**config.mk**
```make
export PLATFORM = asap7
export DESIGN_NAME = spm_driver
export DESIGN_NICKNAME = d
export VERILOG_FILES = /design/src/rtl/spm_driver_pkg.sv /design/src/rtl/spm_driver_deser.sv /design/src/rtl/spm_driver.sv
export SDC_FILE = /design/constraint.sdc
export NUM_CORES = 1
export LEC_CHECK = 0
export BUFFER_PORTS_ARGS = -buffer_cell BUFx2_ASAP7_75t_R
export CAP_MARGIN = 30
export CORE_ASPECT_RATIO = 0.6
export CORE_UTILIZATION = 50
export CORNER = BC
export DETAILED_ROUTE_END_ITERATION = 8
export GPL_ROUTABILITY_DRIVEN = 0
export PLACE_DENSITY = 0.89
export SETUP_SLACK_MARGIN = 50.0
export SLEW_MARGIN = 10
export SYNTH_ARGS = -nofsm -noshare
export SYNTH_HDL_FRONTEND = slang
export SYNTH_SLANG_ARGS = --single-unit
```
**constraint.sdc**
```tcl
# times in ps, capacitances in fF
create_clock -name clk -period 219 [get_ports clk]
set_input_delay 32.85 -clock clk [delete_from_list [all_inputs] [get_ports clk]]
set_output_delay 32.85 -clock clk [all_outputs]
set_load 1 [all_outputs]
```
**src/rtl/spm_driver_pkg.sv**
```systemverilog
// Shared types and constants for the spm_driver host-side serial-parallel multiplier driver.
// The optional signed-Y mode is selected by SPM_DRIVER_SIGNED_Y_EN.
package spm_driver_pkg;

  localparam int unsigned SPM_SIZE_DEFAULT = 16;

  typedef enum logic [1:0] {
    IDLE = 2'd0,
    RUN  = 2'd1,
    TAIL = 2'd2,
    HOLD = 2'd3
  } state_e;

  // Bit counter must reach 2*size-1 with headroom.
  function automatic int unsigned cnt_width(input int unsigned size);
    return $clog2(2 * size) + 1;
  endfunction

endpackage

```
**src/rtl/spm_driver_deser.sv**
```systemverilog
// Right-shifting capture register: collects the serial product LSB-first into a parallel word.
module spm_driver_deser #(
  parameter int unsigned W = 32
) (
  input  logic         clk,
  input  logic         rst,
  input  logic         en,
  input  logic         clr,
  input  logic         din,
  output logic [W-1:0] q
);

  always_ff @(posedge clk or posedge rst) begin
    if (rst) begin
      q <= '0;
    end else if (clr) begin
      q <= '0;
    end else if (en) begin
      q <= {din, q[W-1:1]};
    end
  end

endmodule

```
**src/rtl/spm_driver.sv**
```systemverilog
// Drives one spm instance: holds x, streams y LSB-first, deserialises the product.
// Define SPM_DRIVER_SIGNED_Y_EN to sign-extend y and expose the signed_mode tie-off.
module spm_driver
  import spm_driver_pkg::*;
#(
  parameter int unsigned SIZE = SPM_SIZE_DEFAULT
) (
  input  logic              clk,
  input  logic              rst,
  input  logic              in_valid,
  output logic              in_ready,
  input  logic [SIZE-1:0]   in_x,
  input  logic [SIZE-1:0]   in_y,
  output logic              out_valid,
  input  logic              out_ready,
  output logic [2*SIZE-1:0] out_p,
  output logic              busy,
  output logic              spm_rst,
  output logic [SIZE-1:0]   spm_x,
  output logic              spm_y,
  input  logic              spm_p
`ifdef SPM_DRIVER_SIGNED_Y_EN
  ,
  output logic              signed_mode
`endif
);

  localparam int unsigned PW = 2 * SIZE;
  localparam int unsigned CW = cnt_width(SIZE);

  state_e          state_q, state_d;
  logic [CW-1:0]   cnt_q, cnt_d;
  logic [SIZE-1:0] x_q, x_d;
  logic [SIZE-1:0] y_q, y_d;
  logic            in_ready_q, in_ready_d;
  logic            out_valid_q, out_valid_d;
  logic            busy_q, busy_d;
  logic            spm_rst_q, spm_rst_d;
  logic            cap_en, cap_clr;
  logic            fill_bit;

  // Arithmetic shift keeps the latched sign bit, so no extra fill register is needed.
`ifdef SPM_DRIVER_SIGNED_Y_EN
  assign fill_bit    = y_q[SIZE-1];
  assign signed_mode = 1'b1;
`else
  assign fill_bit    = 1'b0;
`endif

  always_ff @(posedge clk or posedge rst) begin
    if (rst) begin
      state_q     <= IDLE;
      cnt_q       <= '0;
      x_q         <= '0;
      y_q         <= '0;
      in_ready_q  <= 1'b1;
      out_valid_q <= 1'b0;
      busy_q      <= 1'b0;
      spm_rst_q   <= 1'b1;
    end else begin
      state_q     <= state_d;
      cnt_q       <= cnt_d;
      x_q         <= x_d;
      y_q         <= y_d;
      in_ready_q  <= in_ready_d;
      out_valid_q <= out_valid_d;
      busy_q      <= busy_d;
      spm_rst_q   <= spm_rst_d;
    end
  end

  always_comb begin
    state_d     = state_q;
    cnt_d       = cnt_q;
    x_d         = x_q;
    y_d         = y_q;
    in_ready_d  = in_ready_q;
    out_valid_d = out_valid_q;
    busy_d      = busy_q;
    spm_rst_d   = spm_rst_q;
    cap_en      = 1'b0;
    cap_clr     = 1'b0;

    case (state_q)
      IDLE: begin
        if (in_valid && in_ready_q) begin
          state_d    = RUN;
          x_d        = in_x;
          y_d        = in_y;
          cnt_d      = '0;
          cap_clr    = 1'b1;
          in_ready_d = 1'b0;
          busy_d     = 1'b1;
          spm_rst_d  = 1'b0;
        end
      end
      RUN: begin
        // Product bit k appears one edge after y bit k, so capture lags by one.
        y_d    = {fill_bit, y_q[SIZE-1:1]};
        cap_en = (cnt_q != '0);
        cnt_d  = cnt_q + CW'(1);
        if (cnt_q == CW'(PW - 1)) begin
          state_d = TAIL;
        end
      end
      TAIL: begin
        cap_en      = 1'b1;
        out_valid_d = 1'b1;
        state_d     = HOLD;
      end
      HOLD: begin
        if (out_ready) begin
          state_d     = IDLE;
          out_valid_d = 1'b0;
          in_ready_d  = 1'b1;
          busy_d      = 1'b0;
          spm_rst_d   = 1'b1;
        end
      end
      default: state_d = IDLE;
    endcase
  end

  spm_driver_deser #(
    .W (PW)
  ) u_deser (
    .clk (clk),
    .rst (rst),
    .en  (cap_en),
    .clr (cap_clr),
    .din (spm_p),
    .q   (out_p)
  );

  assign in_ready  = in_ready_q;
  assign out_valid = out_valid_q;
  assign busy      = busy_q;
  assign spm_rst   = spm_rst_q;
  assign spm_x     = x_q;
  assign spm_y     = y_q[0];

endmodule

```
==> summary.md, run 1 <==
| Metric | Value |
|---|---|
| Status | `finished clean` |
| Core area | `104 um2` |
| RSZ-0062 raised after global routing | `yes` |
| Synth warn | `1` |
| Post-synth top cells | `75 x DFFASRHQNx1, 73 x INVx1, 37 x AO21x1, 33 x OA211x2, 33 x OA21x2` |
| CTS tree | `built` |
| Tot Pwr | `2.76 mW` |
| Global Route Usage Sum | `9.11%` |
| Max_slew headroom | `70.2%` |
| Share of cells above drive strength 1 | `48.5%` |
| Ports | `90` |
| Fin Hold WS | `2.35 ps` |
| CP Class | `reg2reg` |
| # rows | `29` |
| Min Tclk post-route | `181 ps` |
| Clk root buf | `BUFx4` |
| Worst Tran Pin Value | `95.2 ps` |
| Total Routed Length | `1.21 mm` |
| Initial Util | `51.7%` |
| Inserted Clock Buffers | `9` |
| Hold Crit Class | `in2async` |
| Final worst-path cycle share | `82.5%` |
| Most common cell in the netlist | `DFFASRHQNx1` |
| DR top layer | `M5` |
| Sequential fraction of the synthesis area | `52.6%` |
| Max Transition Viols Final | `0` |
| Async SR Flop Fraction | `100%` |
| Layout area overhead | `30.8%` |
| M3 routed WL | `543 um` |
| P per Cell Area | `39,000 nW/um2` |
| Post-synth top area share | `52.6%` |
| Nets | `610` |
| First-pass GRT wire length | `1.84 mm` |
| Detailed-route DRC error count | `0` |
| Dominant cell type by area after synthesis | `DFFASRHQNx1` |
| Top FF cell, synth | `DFFASRHQNx1` |
| Syn Area/Cell | `0.143 um2` |
| CP arrival | `223 ps` |
| # setup viols final | `0` |
| Crit. End Element | `flip-flop` |
| Element type at the critical path start | `flip-flop` |
| Die Span X | `15.4 um` |
| Count of cell types in the netlist | `28` |
| Number of global-route vias before repair | `3,785` |
| Max-Cap Viols | `0` |
| Fin area | `70.7 um2` |
| PortBufs | `89` |
| Die area | `155 um2` |
| Endpoints failing hold | `0` |
| Final ANT Viol Nets | `0` |
| Post-layout util | `67.7%` |
| Critical Path RT | `261 ps` |
| Layout Skew | `2.60 ps` |
| Largest net degree at the start of global routing | `33` |
| Hpwl dp | `795 um` |
| Die H | `10.1 um` |
| Seq cells post-synth | `75` |
| Detailed-route vias per instance | `6.74` |
| Fmax | `5540 MHz` |
| Clk buf depth | `2` |
| Crit-path max FO | `17` |
| Clk sinks | `75` |
| Post-Route Setup TNS | `0 ps` |
| ANT cells | `0` |
| Vias | `4,278` |
| Clock Pin Slew Worst Setup and Hold Paths | `16 ps` |
| M2 wire length | `457 um` |
| Placed instance area | `64.5 um2` |
| Synthesized area | `54.0 um2` |
| First-pass DRT Iterations | `4` |
| Clock Latency Late Sink | `46 ps` |
| Max IR drop VDD | `8.13 mV` |
| Synthesized instance count | `377` |
| DR WL/cell | `1.90 um` |
| WL M4 | `168 um` |
| Global route overflow | `0` |
| Drt initial violations | `186` |
| H-tree levels | `3` |
| Top post-synthesis cells by area | `DFFASRHQNx1 53%, OA211x2 7.1%, OA21x2 6.2%, AO21x1 6.0%, INVx1 5.9%` |
| Leak | `37.9 nW` |
==> cells in the final DEF (no fill, tap or decap), types with 4 or more instances in the layout <==
cell type	count
OA21x2	33
NAND2x1	4
DFFASRHQNx1	75
TIEHIx1	75
NOR2x2	4
AO21x2	31
BUFx4	9
OA211x2	33
OR2x2	18
BUFx6f	11
AND3x1	15
OAI21x1	4
INVx1	72
AO21x1	36
BUFx2	94
BUFx3	29
==> path summary, 6_finish.rpt <==
path | slack (ps) | to | depth (start not counted) | start
max reg2reg | 38 | u_deser.q[5]$_DFFE_PP0P_ | 6 | state_q[0]$_DFFE_PP0P_
min in group clk | 5 | state_q[1]$_DFFE_PP0P_ | 3 | out_ready
min | 2 | u_deser.q[9]$_DFFE_PP0P_ | 2 | rst
max in group asynchronous | 154 | u_deser.q[16]$_DFFE_PP0P_ | 3 | rst
max | 38 | u_deser.q[5]$_DFFE_PP0P_ | 6 | state_q[0]$_DFFE_PP0P_
min reg2reg | 40 | y_q[14]$_DFFE_PP0P_ | 1 | y_q[14]$_DFFE_PP0P_
==> flip-flops by register name (all words and copies together), names as in the netlist <==
register,flops
out_valid,1
state_q,2
busy,1
u_deser.q,32
spm_x,16
spm_rst,1
cnt_q,6
y_q,16
==> area by class of cell <==
class / count / area, um2
well taps: 58 / 1.69
tie cells: 75 / 3.28
fillers: 502 / 33.8
clock inverters: 1 / 0.0729
multi-input cells: 201 / 20.5
flip-flops and latches: 75 / 28.4
clock buffers: 14 / 1.60
repair buffers: 136 / 11.8
inverters: 75 / 3.32
==> kinds of logic (layout without fill, tap and decap cells) <==
kind of cell	Yosys count	after routing	synth area share [%]
AND/OR/NAND/NOR	54	57	9.15
XOR/XNOR	1	1	0.297
other	1	75	0.0810
AO/OA/AOI/OAI	143	143	27.3
flip-flops	75	75	52.6
buffers and inverters	103	226	10.5
==> routing by layer <==
metal,vias up,GRT usage (%)
M1,1566,-
M2,2285,22.6
M3,383,16.4
M4,44,3.53
M5,0,2.23
M6,0,0
M7,-,0
==> metrics by stage <==
step                cells  setup slack [ps]
detailed placement    585              20.7
global placement      585              22.4
global route          635              36.9
CTS                   619              43.7
finish                635              38.4
floorplan             451              34.5
==> power breakdown <==
group / leakage [nW] / switching (mW) / internal [mW]
Combinational: 28.1 / 0.681 / 0.825
Sequential: 8.47 / 0.0857 / 0.817
Clock: 1.32 / 0.168 / 0.179
==> worst max-delay path: stages (launching register included) <==
cell and delay [ps]:
DFFASRHQNx1 49, BUFx6f 18, NAND2x2 6, OR3x2 34
BUFx6f 22, OA211x2 27, AO21x2 18
==> repair_timing <==
action | 4_1_cts | 5_1_grt
gates cloned | 2 | 5
endpoints found under the setup margin | 71 | 65
gates resized for setup | 19 | 15
setup buffers | 15 | 11
hold buffers | 2 | 0
hold endpoints to repair | 2 | 0
pin swaps | 4 | 4
Power figures use the tool's default switching activity.
==> run 2, diff against run 1 <==
--- a/config.mk
+++ b/config.mk
@@ -5,6 +5,7 @@
 export SDC_FILE = /design/constraint.sdc
 export NUM_CORES = 1
 export LEC_CHECK = 0
+export ABC_AREA = 1
 export BUFFER_PORTS_ARGS = -buffer_cell BUFx2_ASAP7_75t_R
 export CAP_MARGIN = 30
 export CORE_ASPECT_RATIO = 0.6
==> constraint.sdc (replaced) <==
# times in ps, capacitances in fF
create_clock -name clk -period 160 [get_ports clk]
set_input_delay 24 -clock clk [delete_from_list [all_inputs] [get_ports clk]]
set_output_delay 24 -clock clk [all_outputs]
set_load 1 [all_outputs]
==> summary.md, run 2 <==
| Metric | Value |
|---|---|
| Synthesized instance count | `370 (-1.9%)` |
| Number of global-route vias before repair | `4,450 (+18%)` |
| Global route overflow | `0 (unchanged)` |
| Max reg flops | `32 (unchanged)` |
| Status | `complete, but fails checks` |
| Die Span X | `15.4 um (-0.27%)` |
| Detailed-route vias per instance | `6.17 (-8.4%)` |
| Top FF cell, synth | `DFFASRHQNx1` |
| Clock Latency Late Sink | `47 ps (about the same)` |
| P per Cell Area | `57,200 nW/um2 (+47%)` |
| Most common cell in the netlist | `DFFASRHQNx1` |
| Global Route Usage Sum | `10.8% (+1.7 points)` |
| Hpwl dp | `800 um (+0.57%)` |
| Clk root buf | `BUFx4` |
| Max_slew headroom | `83.8% (+14 points)` |
| Nets | `740 (+21%)` |
| Buf/Inv on CP | `3 (+1)` |
| Top post-synthesis cells by area | `DFFASRHQNx1 53%, NAND2x1 11%, OAI21x1 8.9%, INVx1 4.9%, AOI21x1 4.1%` |
| Fin Hold WS | `2.69 ps (+0.338 ps)` |
| Setup slack after layout | `-16.8 ps (-55.2 ps)` |
| Worst Tran Pin Value | `51.9 ps (-43.3 ps)` |
| FF-to-FF setup slack | `-17 ps (-55 ps)` |
| Synthesized area | `53.7 um2 (-0.62%)` |
| Leak | `49.8 nW (+32%)` |
| ANT cells | `0 (unchanged)` |
| # setup viols final | `71 (+71)` |
| CP Class | `reg2reg` |
| Share of cells above drive strength 1 | `51.1% (+2.5 points)` |
| Count of cell types in the netlist | `23 (-18%)` |
| Clock Pin Slew Worst Setup and Hold Paths | `17 ps (about the same)` |
| Die H | `10.0 um (-0.25%)` |
| Core area | `104 um2 (unchanged)` |
| Dominant cell type by area after synthesis | `DFFASRHQNx1` |
| Layout area overhead | `60.7%` |
| Inserted Clock Buffers | `9 (unchanged)` |
| Tot Pwr | `4.93 mW (+79%)` |
| Detailed-route DRC error count | `0 (unchanged)` |
| Largest net degree at the start of global routing | `33 (unchanged)` |
| CTS tree | `built` |
| CP max-delay cell | `DFFASRHQNx1` |
| Final worst-path cycle share | `111% (+28 points)` |
| Final ANT Viol Nets | `0 (unchanged)` |
| Post-synth top cells | `75 x DFFASRHQNx1, 65 x NAND2x1, 60 x INVx1, 41 x OAI21x1, 21 x NOR2x1` |
| H-tree levels | `3 (unchanged)` |
| Element type at the critical path start | `flip-flop` |
| Max IR drop VDD | `18.4 mV (+130%)` |
| Layout Skew | `2.92 ps (+0.324 ps)` |
| RSZ-0062 raised after global routing | `yes` |
| Seq cells post-synth | `75 (unchanged)` |
| Slowest stage delay, CP | `48 ps (about the same)` |
| Most frequent cells in the layout | `180 x BUFx3, 75 x DFFASRHQNx1, 75 x TIEHIx1` |
| M3 routed WL | `759 um (+40%)` |
| Critical-path cell list | `BUFx3 > BUFx6f > AO21x1 > OAI21x1 > BUFx6f > OAI21x1` |
| Drt initial violations | `99 (-47%)` |
| Largest Register | `u_deser.q` |
| Critical Path RT | `193 ps (-69 ps)` |
| PortBufs | `89 (unchanged)` |
| DR WL/cell | `1.85 um (-2.5%)` |
| Critical path's top delay family | `buffers and inverters` |
| # rows | `29 (unchanged)` |
| Commonest non-fill, non-tap cell in the layout | `BUFx3` |
| Die area | `154 um2 (-0.51%)` |
| Min Tclk post-route | `177 ps (-3.78 ps)` |
| Crit. End Element | `flip-flop` |
| Sequential fraction of the synthesis area | `53.0% (+0.33 points)` |
| Fmax | `5660 MHz (+2.1%)` |
| Synth warn | `1 (unchanged)` |
| Clk buf depth | `2 (unchanged)` |
| Post-synth top area share | `53.0% (+0.33 points)` |
| Total Routed Length | `1.42 mm (+17%)` |
| First-pass DRT Iterations | `2 (-2)` |
| First-pass GRT wire length | `2.08 mm (+13%)` |
| CP arrival | `210 ps (-13 ps)` |
| Syn Area/Cell | `0.145 um2 (+1.3%)` |
| Hold Crit Class | `in2reg` |
| Initial Util | `51.4% (-0.32 points)` |
| Max-Cap Viols | `0 (unchanged)` |
| Max Transition Viols Final | `0 (unchanged)` |
| Failing checks | `setup timing` |
| Post-Route Setup TNS | `-722 ps (-722 ps)` |
| Clk sinks | `75 (unchanged)` |
| Ports | `90 (unchanged)` |
| WL M4 | `165 um (-1.8%)` |
| M2 wire length | `445 um (-2.6%)` |
| Async SR Flop Fraction | `100% (unchanged)` |
| Crit-path max FO | `13 (-4)` |
| Vias | `4,722 (+10%)` |
| Endpoints failing hold | `0 (unchanged)` |
[run 2: cell types whose count changed after synthesis, moves of 15 or more]
cell	change
OA21x2	-15
OR2x2	-17
AO21x1	-18
NOR2x1	+20
NAND2x1	+59
OA211x2	-33
OAI21x1	+37
AO21x2	-30
AOI21x1	+17
[run 2: timing repair]
action | in CTS | in global routing
gates cloned | 8 | 0
pin swaps | 6 | 16
endpoints found under the hold margin | 33 | 1
resized for setup | 105 | 27
hold buffers | 22 | 1
endpoints found under the setup margin | 128 | 128
setup buffers | 87 | 25
[run 2: kinds of logic (layout without fill, tap and decap cells)]
logic type | after synthesis | in the layout | share of synthesized area, %
simple gates | 114 | 114 | 19.1
other cells | 1 | 75 | 0.0815
compound gates | 98 | 98 | 19.8
buf+inv | 82 | 345 | 8.07
flops | 75 | 75 | 53.0
[run 2: final timing paths]
path                       depth (start not counted)                       end                      from
hold / removal                                     4       y_q[12]$_DFFE_PP0P_                  in_y[12]
hold reg to reg                                    1  u_deser.q[4]$_DFFE_PP0P_  u_deser.q[4]$_DFFE_PP0P_
setup reg to reg                                   6  u_deser.q[9]$_DFFE_PP0P_    state_q[1]$_DFFE_PP0P_
setup / recovery                                   6  u_deser.q[9]$_DFFE_PP0P_    state_q[1]$_DFFE_PP0P_
max in group asynchronous                          5      cnt_q[3]$_DFFE_PP0P_                       rst
min in group asynchronous                          4      spm_x[7]$_DFFE_PP0P_                       rst
[run 2: through the flow]
stage,instances,cell area [um2],setup WS [ps],utilization (%)
after floorplan,444,57.3,-13.5,-
after global placement,607,67.6,-4.67,64.7
after detailed placement,607,67.6,-7.32,64.7
after CTS,739,82.4,-8.90,78.9
after global routing,765,86.2,-20.5,82.6
final,765,86.2,-16.8,82.6
[run 2: final cells by class]
type	instances	area [um2]
fillers	407	18.2
tie cells	75	3.28
well taps	58	1.69
inverters	65	3.12
repair buffers	265	24.4
clock buffers	15	2.03
flip-flops and latches	75	28.4
multi-input cells	212	23.3
[run 2: worst min-delay path, stage by stage]
cell,delay [ps]
BUFx2,11
NOR2x1,7
AOI21x1,5
OA21x2,16
[run 2: power by group]
group	internal, mW	total, mW	switching (mW)
sequential	1.03	1.24	0.209
clock	0.315	0.552	0.237
combinational	1.62	3.14	1.52
[run 2: layer usage]
metal  global-route usage (%)  up-vias  share of wire [%]
M7                          0        -                  0
M6                          0        0                  0
M5                       2.82        2                3.4
M4                       4.22       56                 12
M3                       22.7      352                 53
M2                       23.1     2571                 31
M1                          -     1741                  -
==> run 3, diff against run 2 <==
--- a/config.mk
+++ b/config.mk
@@ -7,15 +7,15 @@
 export LEC_CHECK = 0
 export ABC_AREA = 1
 export BUFFER_PORTS_ARGS = -buffer_cell BUFx2_ASAP7_75t_R
-export CAP_MARGIN = 30
+export CAP_MARGIN = 20
 export CORE_ASPECT_RATIO = 0.6
 export CORE_UTILIZATION = 50
 export CORNER = BC
 export DETAILED_ROUTE_END_ITERATION = 8
 export GPL_ROUTABILITY_DRIVEN = 0
-export PLACE_DENSITY = 0.89
+export PLACE_DENSITY = 0.78
 export SETUP_SLACK_MARGIN = 50.0
-export SLEW_MARGIN = 10
+export SLEW_MARGIN = 20
 export SYNTH_ARGS = -nofsm -noshare
 export SYNTH_HDL_FRONTEND = slang
 export SYNTH_SLANG_ARGS = --single-unit
==> summary.md, run 3 (synthesized netlist as in run 2, its figures left out) <==
| Metric | Value |
|---|---|
| Element type at the critical path start | `flip-flop` |
| Critical-path cell list | `BUFx3 > NOR2x2 > BUFx3 > INVx2 > OAI21x1 > BUFx6f > OAI21x1` |
| Critical Path RT | `193 ps (about the same)` |
| ANT cells | `0 (unchanged)` |
| # rows | `29 (unchanged)` |
| Total Routed Length | `1.31 mm (-7.8%)` |
| H-tree levels | `3 (unchanged)` |
| # setup viols final | `72 (+1.4%)` |
| PortBufs | `89 (unchanged)` |
| Clock Latency Late Sink | `47 ps (about the same)` |
| Share of cells above drive strength 1 | `50.7% (-0.35 points)` |
| Detailed-route DRC error count | `0 (unchanged)` |
| Crit. End Element | `flip-flop` |
| P per Cell Area | `56,300 nW/um2 (-1.6%)` |
| First-pass DRT Iterations | `4 (+2)` |
| Die H | `10.0 um (unchanged)` |
| DR WL/cell | `1.73 um (-7.0%)` |
| Setup slack after layout | `-11.2 ps (+5.62 ps)` |
| RSZ-0062 raised after global routing | `yes` |
| Clk buf depth | `2 (unchanged)` |
| Max-Cap Viols | `0 (unchanged)` |
| Global Route Usage Sum | `10.0% (-0.78 points)` |
| CP max-delay cell | `DFFASRHQNx1` |
| Die area | `154 um2 (unchanged)` |
| Die Span X | `15.4 um (unchanged)` |
| Hold depth | `4 (unchanged)` |
| Critical path's top delay family | `buffers and inverters` |
| Drt initial violations | `96 (-3.0%)` |
| Largest net degree at the start of global routing | `31 (-6.1%)` |
| Nets | `732 (-1.1%)` |
| Status | `complete, but fails checks` |
| Commonest non-fill, non-tap cell in the layout | `BUFx3` |
| Final worst-path cycle share | `107% (-3.5 points)` |
| Max_slew headroom | `77.4% (-6.3 points)` |
| Detailed-route vias per instance | `6.11 (-1.1%)` |
| R2R cell count | `7 (+1)` |
| Global route overflow | `0 (unchanged)` |
| Initial Util | `51.4% (unchanged)` |
| Clock Pin Slew Worst Setup and Hold Paths | `18 ps (about the same)` |
| Leak | `48.4 nW (-2.9%)` |
| Clk sinks | `75 (unchanged)` |
| Max Transition Viols Final | `0 (unchanged)` |
| Layout area overhead | `57.3%` |
| Buf/Inv on CP | `4 (+1)` |
| Endpoints failing hold | `0 (unchanged)` |
| CTS tree | `built` |
| Inserted Clock Buffers | `9 (unchanged)` |
| Layout Skew | `3.16 ps (+0.237 ps)` |
| First-pass GRT wire length | `1.99 mm (-4.4%)` |
| Worst Tran Pin Value | `72.2 ps (+20.3 ps)` |
| Levels on crit path | `7 (+1)` |
| Max reg flops | `32 (unchanged)` |
| DP Cell Count | `611 (+0.66%)` |
| Min Tclk post-route | `171 ps (-5.62 ps)` |
| Area of the multi-input gates | `22.7 um2 (-2.7%)` |
| Slowest stage delay, CP | `47 ps (about the same)` |
| Failing checks | `setup timing` |
| Reg area | `28.4 um2 (unchanged)` |
| Max IR drop VDD | `19.4 mV (+5.2%)` |
| Hpwl dp | `805 um (+0.65%)` |
| Clk root buf | `BUFx4` |
| Post-Layout Cell Count | `758 (-0.92%)` |
| Hold Crit Class | `in2reg` |
| CP arrival | `204 ps (-6 ps)` |
| Core area | `104 um2 (unchanged)` |
| Most frequent cells in the layout | `173 x BUFx3, 75 x DFFASRHQNx1, 75 x TIEHIx1` |
| Fmax | `5840 MHz (+3.3%)` |
| Ports | `90 (unchanged)` |
| Crit-path max FO | `11 (-2)` |
| Vias | `4,628 (-2.0%)` |
| Fill count | `428 (+5.2%)` |
| CP Class | `reg2reg` |
| Post-layout util | `80.9% (-1.7 points)` |
| Number of global-route vias before repair | `4,301 (-3.3%)` |
| Largest Register | `u_deser.q` |
| Final ANT Viol Nets | `0 (unchanged)` |
==> run 3: changes by cell type in the layout (fill, tap and decap cells not counted), sizes merged <==
cell,before,now
INV,65,67
BUF,280,271
==> run 3: repair_timing <==
item                                    in CTS  in global routing
endpoints found under the setup margin     128                127
gates resized for setup                    111                 14
setup buffers                               77                 27
pin swaps                                   10                 10
hold buffers                                21                  0
cloned                                       6                  0
endpoints found under the hold margin       37                  0
==> run 3: routing by layer <==
metal	wire [um]	track usage (%)
M7	0	0
M6	0	0
M5	42	2.54
M4	159	4.30
M3	655	19.6
M2	450	23.0
==> run 3: worst register-to-register path, stage delays in order, from the launching register on <==
cell         delay (ps)
DFFASRHQNx1          47
BUFx3                18
NOR2x2               13
BUFx3                18
INVx2                 8
OAI21x1              17
BUFx6f               24
OAI21x1              14
==> run 3: metrics by stage <==
stage | instance area, um2 | power [mW] | TNS [ps] | hold slack [ps] | setup WS (ps)
global route | 84.4 | 4.89 | -705 | 0.841 | -14.4
CTS | 81.4 | 4.53 | -261 | 1.75 | -7.75
finish | 84.4 | 4.75 | -463 | 2.32 | -11.2
detailed placement | 67.7 | 3.28 | -166 | 38.0 | -6.76
floorplan | 57.3 | 2.75 | -607 | 26.3 | -13.5
global placement | 67.7 | 3.26 | -59.4 | 37.6 | -3.21
==> run 3: worst paths after layout <==
kind,to,slack [ps],from
max,u_deser.q[23]$_DFFE_PP0P_,-11,state_q[0]$_DFFE_PP0P_
min,y_q[10]$_DFFE_PP0P_,2,in_y[10]
max reg2reg,u_deser.q[23]$_DFFE_PP0P_,-11,state_q[0]$_DFFE_PP0P_
min reg2reg,spm_x[11]$_DFFE_PP0P_,49,spm_x[11]$_DFFE_PP0P_
max in group asynchronous,spm_x[6]$_DFFE_PP0P_,104,rst
min in group asynchronous,spm_x[13]$_DFFE_PP0P_,3,rst
==> run 3: layout make-up <==
class                      count  area share (%)
clock buffer                  14            2.21
clock inverter                 2           0.190
inverter                      65            3.85
multi-input combinational    212            26.9
sequential                    75            33.7
tap                           58            2.00
tie                           75            3.88
timing repair buffer         257            27.3
==> run 3: report_power, final <==
| group | internal, mW | leakage [nW] | switching, mW |
|---|---|---|---|
| Sequential | 1.03 | 8.38 | 0.206 |
| Clock | 0.303 | 1.68 | 0.255 |
| Combinational | 1.51 | 38.3 | 1.45 |
| Total | 2.84 | 48.4 | 1.91 |
